`src/rtl/alu_rs.sv`:
```
// alu_rs: reservation station for integer/branch ops. Buffers dispatched
// ops until both operands are known (snooping the ALU and LSB CDB ports),
// then issues at most one ready op per cycle on registered outputs that
// feed the combinational ALU. ROB index 0 means "no tag / operand ready".
module alu_rs #(
    parameter int RS_SIZE   = 16,
    parameter int OPT_W     = 6,
    parameter int ROB_IDX_W = 4
) (
    input  logic                 clk,
    input  logic                 rst,
    input  logic                 rdy,
    input  logic                 rollback,

    input  logic                 disp_valid,
    input  logic [OPT_W-1:0]     disp_opt,
    input  logic [31:0]          disp_val1,
    input  logic [ROB_IDX_W-1:0] disp_q1,
    input  logic [31:0]          disp_val2,
    input  logic [ROB_IDX_W-1:0] disp_q2,
    input  logic [31:0]          disp_imm,
    input  logic [ROB_IDX_W-1:0] disp_rob_idx,

    input  logic                 cdb_alu_valid,
    input  logic [ROB_IDX_W-1:0] cdb_alu_src,
    input  logic [31:0]          cdb_alu_val,
    input  logic                 cdb_lsb_valid,
    input  logic [ROB_IDX_W-1:0] cdb_lsb_src,
    input  logic [31:0]          cdb_lsb_val,

    output logic                 rs_full,
    output logic                 rs_valid,
    output logic [OPT_W-1:0]     rs_opt,
    output logic [31:0]          rs_val1,
    output logic [31:0]          rs_val2,
    output logic [31:0]          rs_imm,
    output logic [ROB_IDX_W-1:0] rs_rob_idx
);

    localparam int IDX_W = $clog2(RS_SIZE);
    localparam int CNT_W = IDX_W + 1;

    // Entry storage: busy/count are control state, the rest is payload.
    logic [RS_SIZE-1:0]   busy;
    logic [OPT_W-1:0]     e_opt [RS_SIZE];
    logic [31:0]          e_v1  [RS_SIZE];
    logic [ROB_IDX_W-1:0] e_q1  [RS_SIZE];
    logic [31:0]          e_v2  [RS_SIZE];
    logic [ROB_IDX_W-1:0] e_q2  [RS_SIZE];
    logic [31:0]          e_imm [RS_SIZE];
    logic [ROB_IDX_W-1:0] e_rob [RS_SIZE];
    logic [CNT_W-1:0]     count;

    logic                 free_found;
    logic [IDX_W-1:0]     free_idx;
    logic                 issue;
    logic [IDX_W-1:0]     sel_idx;
    logic                 disp_accept;
    logic [31:0]          d_v1, d_v2;
    logic [ROB_IDX_W-1:0] d_q1, d_q2;

    // A tag only matches a CDB port when it is a real (nonzero) tag.
    function automatic logic alu_hit(input logic [ROB_IDX_W-1:0] q);
        return (q != '0) && cdb_alu_valid && (cdb_alu_src == q);
    endfunction

    function automatic logic lsb_hit(input logic [ROB_IDX_W-1:0] q);
        return (q != '0) && cdb_lsb_valid && (cdb_lsb_src == q);
    endfunction

    assign rs_full     = (count == CNT_W'(RS_SIZE));
    assign disp_accept = disp_valid && !rs_full;

    // Find the lowest free slot and the lowest ready slot (state at cycle start).
    always_comb begin
        // NOTE: every always_comb output gets a default first so no latch is inferred.
        free_found = 1'b0;
        free_idx   = '0;
        issue      = 1'b0;
        sel_idx    = '0;
        // Descending scan so the last hit (lowest index) wins.
        for (int i = RS_SIZE - 1; i >= 0; i--) begin
            if (!busy[i]) begin
                free_found = 1'b1;
                free_idx   = IDX_W'(i);
            end
            if (busy[i] && (e_q1[i] == '0) && (e_q2[i] == '0)) begin
                issue   = 1'b1;
                sel_idx = IDX_W'(i);
            end
        end
    end

    // Dispatch-time forwarding from a same-cycle CDB broadcast; ALU port first.
    always_comb begin
        d_v1 = disp_val1;
        d_q1 = disp_q1;
        d_v2 = disp_val2;
        d_q2 = disp_q2;
        if (alu_hit(disp_q1)) begin
            d_v1 = cdb_alu_val;
            d_q1 = '0;
        end else if (lsb_hit(disp_q1)) begin
            d_v1 = cdb_lsb_val;
            d_q1 = '0;
        end
        if (alu_hit(disp_q2)) begin
            d_v2 = cdb_alu_val;
            d_q2 = '0;
        end else if (lsb_hit(disp_q2)) begin
            d_v2 = cdb_lsb_val;
            d_q2 = '0;
        end
    end

    // Control state and issue registers: flush on rst/rollback, hold when !rdy.
    always_ff @(posedge clk) begin
        // NOTE: sequential state uses non-blocking assignments so all flops update together.
        if (rst || rollback) begin
            busy       <= '0;
            count      <= '0;
            rs_valid   <= 1'b0;
            rs_opt     <= '0;
            rs_val1    <= '0;
            rs_val2    <= '0;
            rs_imm     <= '0;
            rs_rob_idx <= '0;
        end else if (rdy) begin
            if (issue) begin
                busy[sel_idx] <= 1'b0;
                rs_valid      <= 1'b1;
                rs_opt        <= e_opt[sel_idx];
                rs_val1       <= e_v1[sel_idx];
                rs_val2       <= e_v2[sel_idx];
                rs_imm        <= e_imm[sel_idx];
                rs_rob_idx    <= e_rob[sel_idx];
            end else begin
                rs_valid   <= 1'b0;
                rs_opt     <= '0;
                rs_val1    <= '0;
                rs_val2    <= '0;
                rs_imm     <= '0;
                rs_rob_idx <= '0;
            end
            // The free slot is never the issuing slot (that one is busy).
            if (disp_accept && free_found) begin
                busy[free_idx] <= 1'b1;
            end
            count <= count + CNT_W'(disp_accept) - CNT_W'(issue);
        end
    end

    // Entry payload: CDB wakeup of busy entries and writing of a dispatched entry.
    always_ff @(posedge clk) begin
        // NOTE: payload arrays are not reset; busy alone decides whether an entry is live.
        if (!rst && !rollback && rdy) begin
            for (int i = 0; i < RS_SIZE; i++) begin
                if (busy[i]) begin
                    if (alu_hit(e_q1[i])) begin
                        e_v1[i] <= cdb_alu_val;
                        e_q1[i] <= '0;
                    end else if (lsb_hit(e_q1[i])) begin
                        e_v1[i] <= cdb_lsb_val;
                        e_q1[i] <= '0;
                    end
                    if (alu_hit(e_q2[i])) begin
                        e_v2[i] <= cdb_alu_val;
                        e_q2[i] <= '0;
                    end else if (lsb_hit(e_q2[i])) begin
                        e_v2[i] <= cdb_lsb_val;
                        e_q2[i] <= '0;
                    end
                end
            end
            if (disp_accept && free_found) begin
                e_opt[free_idx] <= disp_opt;
                e_v1[free_idx]  <= d_v1;
                e_q1[free_idx]  <= d_q1;
                e_v2[free_idx]  <= d_v2;
                e_q2[free_idx]  <= d_q2;
                e_imm[free_idx] <= disp_imm;
                e_rob[free_idx] <= disp_rob_idx;
            end
        end
    end

endmodule

```
`config.mk`:
```
export PLATFORM = asap7
export DESIGN_NAME = alu_rs
export DESIGN_NICKNAME = d
export VERILOG_FILES = /design/src/rtl/alu_rs.sv
export SDC_FILE = /design/constraint.sdc
export NUM_CORES = 2
export LEC_CHECK = 0
export BUFFER_PORTS_ARGS = -buffer_cell BUFx2_ASAP7_75t_R
export CORE_AREA = 1 1 45.4 89.8
export CORNER = TC
export CTS_BUF_LIST = BUFx8_ASAP7_75t_R
export DETAILED_ROUTE_END_ITERATION = 16
export DIE_AREA = 0 0 46.4 90.8
export PLACE_DENSITY = 0.63
export SYNTH_ARGS = -nofsm -noshare
export SYNTH_HDL_FRONTEND = slang
export SYNTH_SLANG_ARGS = --single-unit
export TNS_END_PERCENT = 20
```
`constraint.sdc`:
```
# times in ps, capacitances in fF
create_clock -name clk -period 530 [get_ports clk]
set_input_delay 26.5 -clock clk [delete_from_list [all_inputs] [get_ports clk]]
set_output_delay 26.5 -clock clk [all_outputs]
set_load 1 [all_outputs]
```
-- Word level (Yosys, flattened, before mapping)
Memory sizes are Yosys's and may differ from the RTL's.
Index checks and enable logic that the tools add are counted.
- register bits after elaboration: 128
- memory bits (writable): 1824
- input bits: 193
- memories: 7
- memories (name ; depth ; width ; rd ports ; clocked after memory_dff ; wr ports ; RTL line ; RTL):
    e_imm ; 16 ; 32 ; 1 ; 0 ; 1 ; 50 ; logic [31:0] e_imm [RS_SIZE];
    e_v1 ; 16 ; 32 ; 1 ; 0 ; 17 ; 46 ; logic [31:0] e_v1 [RS_SIZE];
    e_v2 ; 16 ; 32 ; 1 ; 0 ; 17 ; 48 ; logic [31:0] e_v2 [RS_SIZE];
    e_opt ; 16 ; 6 ; 1 ; 0 ; 1 ; 45 ; logic [OPT_W-1:0] e_opt [RS_SIZE];
    e_q1 ; 16 ; 4 ; 16 ; 0 ; 17 ; 47 ; logic [ROB_IDX_W-1:0] e_q1 [RS_SIZE];
    e_q2 ; 16 ; 4 ; 16 ; 0 ; 17 ; 49 ; logic [ROB_IDX_W-1:0] e_q2 [RS_SIZE];
    1 more memories ; -- ; -- ; -- ; -- ; -- ; -- ;
- add/sub/neg operators: 2
- $lt $le $gt $ge: 4
- equal/unequal tests: 69
- muxes and demuxes: 441
- bitwise logic cells: 67
- reduce and logical (&&, ||, !) cells: 244
- operators with widths (kind ; number):
    32-bit two-way mux ; 39
    1-bit two-way mux ; 326
    4-bit two-way mux ; 69
    4-bit == test ; 68
    1-bit logical AND ; 174
    4-bit nonzero test ; 34
    4-bit logical NOT ; 32
    16-bit two-way mux ; 4
    1-bit OR ; 64
    16-bit AND ; 1
    16-bit inverter ; 1
    16-bit OR ; 1
    4-bit by 5-bit < comparator with 1-bit output, second input constant ; 2
    1-bit demux with 4-bit select ; 2
    4-bit by 1-bit >= comparator with 1-bit output, second input constant ; 2
    6-bit two-way mux ; 1
    5-bit by 1-bit adder with 5-bit output ; 1
    5-bit == test, second input constant ; 1
    5-bit by 1-bit subtractor with 5-bit output ; 1
    1-bit logical NOT ; 3
    1-bit logical OR ; 1

-- Longest topological paths before layout
- word-level depth: 30
- depth in mapped cells: 15

-- Worst setup path after synthesis
Ideal clock, no wire load.
- kind: reg2reg
- start: memory e_q2[3][2]
- end: register rs_opt[4]
- data arrival time: 456.6 ps
- required time: 523.2 ps
- path slack: 66.7 ps
- stages on the path, launching flop included: 15
- path buffers: 3
- period minus slack after synthesis: 463.3 ps
- cells stage by stage: DFFHQNx1 > AND4x1 > INVx1 > OR3x1 > OA22x2 > OR2x2 > BUFx3 > OAI21x1 > BUFx4f > BUFx3 > NAND2x1 > OA211x2 > OA33x2 > AO221x1 > OA211x2
- RTL lines (element ; RTL line ; RTL):
    start, declared ; 49 ;
    end signal, assigned ; 132 ; rs_opt <= e_opt[sel_idx];
    end, declared ; 33 ; output logic [OPT_W-1:0] rs_opt,

==> run metrics <==
arrival time at the worst endpoint=672 ps; post-synth cell types=42; max-slew violation count=0; Die H=90.8 um; ant diodes=0; skew final=22.9 ps; clock transition at the registers of the reported paths=19 ps; WHS=25.7 ps; Lkg Pwr=1.91 uW; Root Buffer=BUFx8; Setup-failing EPs final=23; Syn Area/Cell=0.126 um2; CTS tree=done; Synth Register Bits=1,952; Die Wd=46.4 um; Yosys Warn Count=1; achievable clock frequency=1860 MHz; synthesized instance count=13.3k; vias per cell=9.91; Adder-Cell Fraction of Synth Area=0.0121%; relative slew slack=17.4%; clock latency on the worst-skew pair=148 ps; number of placement rows=328; pwr dens=5000 nW/um2; DRC=0; share of layout cells above drive strength 1=37.8%; initial drt markers=3,928; worst min path class=in -> reg; largest net degree at the start of global routing=109; area taken by multi-input logic gates=958 um2; Synth Net Count=13.5k; post-synthesis compound-gate area fraction=35.1%; RSZ-0062 raised after global routing=yes; Synth area leader=DFFHQNx1; Clock Path Buffers=4; first-pass GRT wire length=93.6 mm; violated checks=negative setup slack; Die ar.=4210 um2; detailed placement HPWL=46.6 mm; worst endpoint required time=665 ps; DR pass1 iterations=6; simple-gate share of the synthesized area=19.7%; fin worst setup slack=-7.42 ps; post-synthesis sequential area ratio=33.9%; Final Critical Period=537 ps; Worst Setup End Kind=flip-flop; Num CTS Buffers=219; vias in the first global route=124k; Final ANT Viol Nets=0; via count=150k; Initial Util=42.8%; H-tree Lvls=4; drt wl/cell=4.74 um; FF+latch area=569 um2; max-cap violations=0; Final period util=101%; Nets=14.3k; fillcell total=20.3k; CP Max Fanout=34; area grow syn2layout=9.65%; CP Class=reg -> reg; Core Util, Final=46.9%; grt ovf=0; outcome=finished with violations; final hold viol count=0; startpoint types=flip-flop; Overall Global Routing Usage=19.3%; RePlAce Congestion=0.680; Port Buffer Count=300; Least-Margin Pin Slew=264 ps; Synth area leaders=DFFHQNx1 34%, OA211x2 10%, NAND2x1 7.9%; area share of the largest cell type after synthesis=33.9%; # IOs=301; xor-xnor portion of the synthesized cell area=2.17%; Cell Area, Synth=1680 um2; core area=3930 um2; CTS sink cnt=1,952; Max VDD drop=0.00203 V; main combinational cell family by area after synthesis=compound AO/OA/AOI/OAI gates; Power Total=9210 uW; final WL=71.6 mm
[report_power, final]
part / leakage (uW) / internal [uW] / switching, uW
sequential: 0.419 / 4530 / 63.7
clock: 0.0687 / 1770 / 1680
combinational: 1.42 / 513 / 640
[cells in the mapped netlist (all sizes together)]
library cell / n
DFFHQN: 1952
OAI22: 59
OR2: 100
NAND2: 1523
AND4: 93
OA22: 18
OR3: 660
AO32: 164
AOI221: 514
NOR3: 6
AO211: 1
AO22: 1
AOI211: 101
NAND3: 7
INV: 843
AO21: 1362
AND2: 456
OA211: 1489
AO221: 138
OA222: 9
OR4: 35
BUF: 1589
AOI21: 355
NOR2: 414
FA: 1
OA33: 18
OAI21: 115
XOR2: 63
AND5: 3
OR5: 31
XNOR2: 164
OA21: 529
AO222: 4
AOI22: 62
AND3: 415
[metrics by stage]
step,cells,cell area [um2],worst slack [ps],setup TNS (ps)
floorplan,13300,1680,66.7,0
global placement,13700,1710,1.83,0
detailed placement,13700,1710,6.49,0
CTS,15100,1830,0.622,0
global route,15100,1840,-5.95,-86.2
finish,15100,1840,-7.42,-67.5
[state kept, by name, summed over array words and instances, names as in the netlist, 64 cells and up]
name	count
e_v2	512
e_q1	64
e_imm	512
e_opt	96
e_q2	64
e_rob	64
e_v1	512
[final cells by class]
class,count,area share [%]
sequential,1952,30.9
tap,821,1.30
inverter,843,2.00
clock inverter,99,0.265
clock buffer,273,2.59
timing repair buffer,2204,10.9
multi-input combinational,8910,52.0
[cells by family after synthesis]
family                   after synthesis
flip-flops                          1952
AO/OA/AOI/OAI                       4939
XOR/XNOR                             227
buffers and inverters               2432
AND/OR/NAND/NOR                     3743
adder cells (fa/ha/maj)                1
[worst max-delay path: stages (launching register included)]
cell and delay, ps:
DFFHQNx1 69, AND4x2 49, NAND3x1 19, OA211x2 43, OA21x2 25, OAI21x1 17
AOI21x1 26, BUFx6f 30, BUFx6f 36, BUFx12f 39, OA211x2 42, OR3x1 29
AO32x1 31, OR2x2 24
[repair_timing]
| action | CTS | global route |
|---|---|---|
| hold buffers | 1009 | 0 |
| cloned | 0 | 17 |
| setup buffers | 0 | 25 |
| endpoints found under the setup margin | 20 | 172 |
| pin swaps | 0 | 22 |
| gates resized for setup | 8 | 93 |
| endpoints found under the hold margin | 1741 | 0 |
[routing by layer]
metal	part of all wire (%)	up-vias	track usage [%]	routed length (um)
M7	0.21	-	0.300	149
M6	0.084	41	0	60
M5	11	101	12.7	7720
M4	13	3220	5.73	9320
M3	51	14400	42.1	36200
M2	25	82700	33.2	18100
M1	-	49100	-	-
[path summary, 6_finish.rpt]
check                   start          end  slack [ps]  cells after the start
hold / removal     disp_valid      busy[6]          26                      7
setup / recovery  e_q1[12][1]  rs_val1[17]          -7                     13
setup reg to reg  e_q1[12][1]  rs_val1[17]          -7                     13
hold reg to reg    e_v2[1][9]   e_v2[1][9]          52                      1
[cells in the final DEF (no fill, tap or decap), types with 10 or more instances in the layout]
cell and n:
AND2x2 454, AND3x1 410, AND4x1 83, AND4x2 10, AO21x1 1344, AO21x2 18, AO221x1 138, AO32x1 164
AOI211x1 101, AOI21x1 355, AOI221x1 514, AOI22x1 62, BUFx10 20, BUFx12f 15, BUFx16f 12, BUFx2 1308
BUFx24 13, BUFx3 575, BUFx6f 248, BUFx8 278, DFFHQNx1 1951, INVx1 915, INVx2 18, NAND2x1 1520
NOR2x1 412, OA211x2 1489, OA21x2 529, OA22x2 18, OA33x2 18, OAI21x1 115, OAI22x1 59, OR2x2 99
OR3x1 658, OR4x1 35, OR5x1 31, XNOR2x2 164, XOR2x2 63
(Power assumes the default switching activity.)
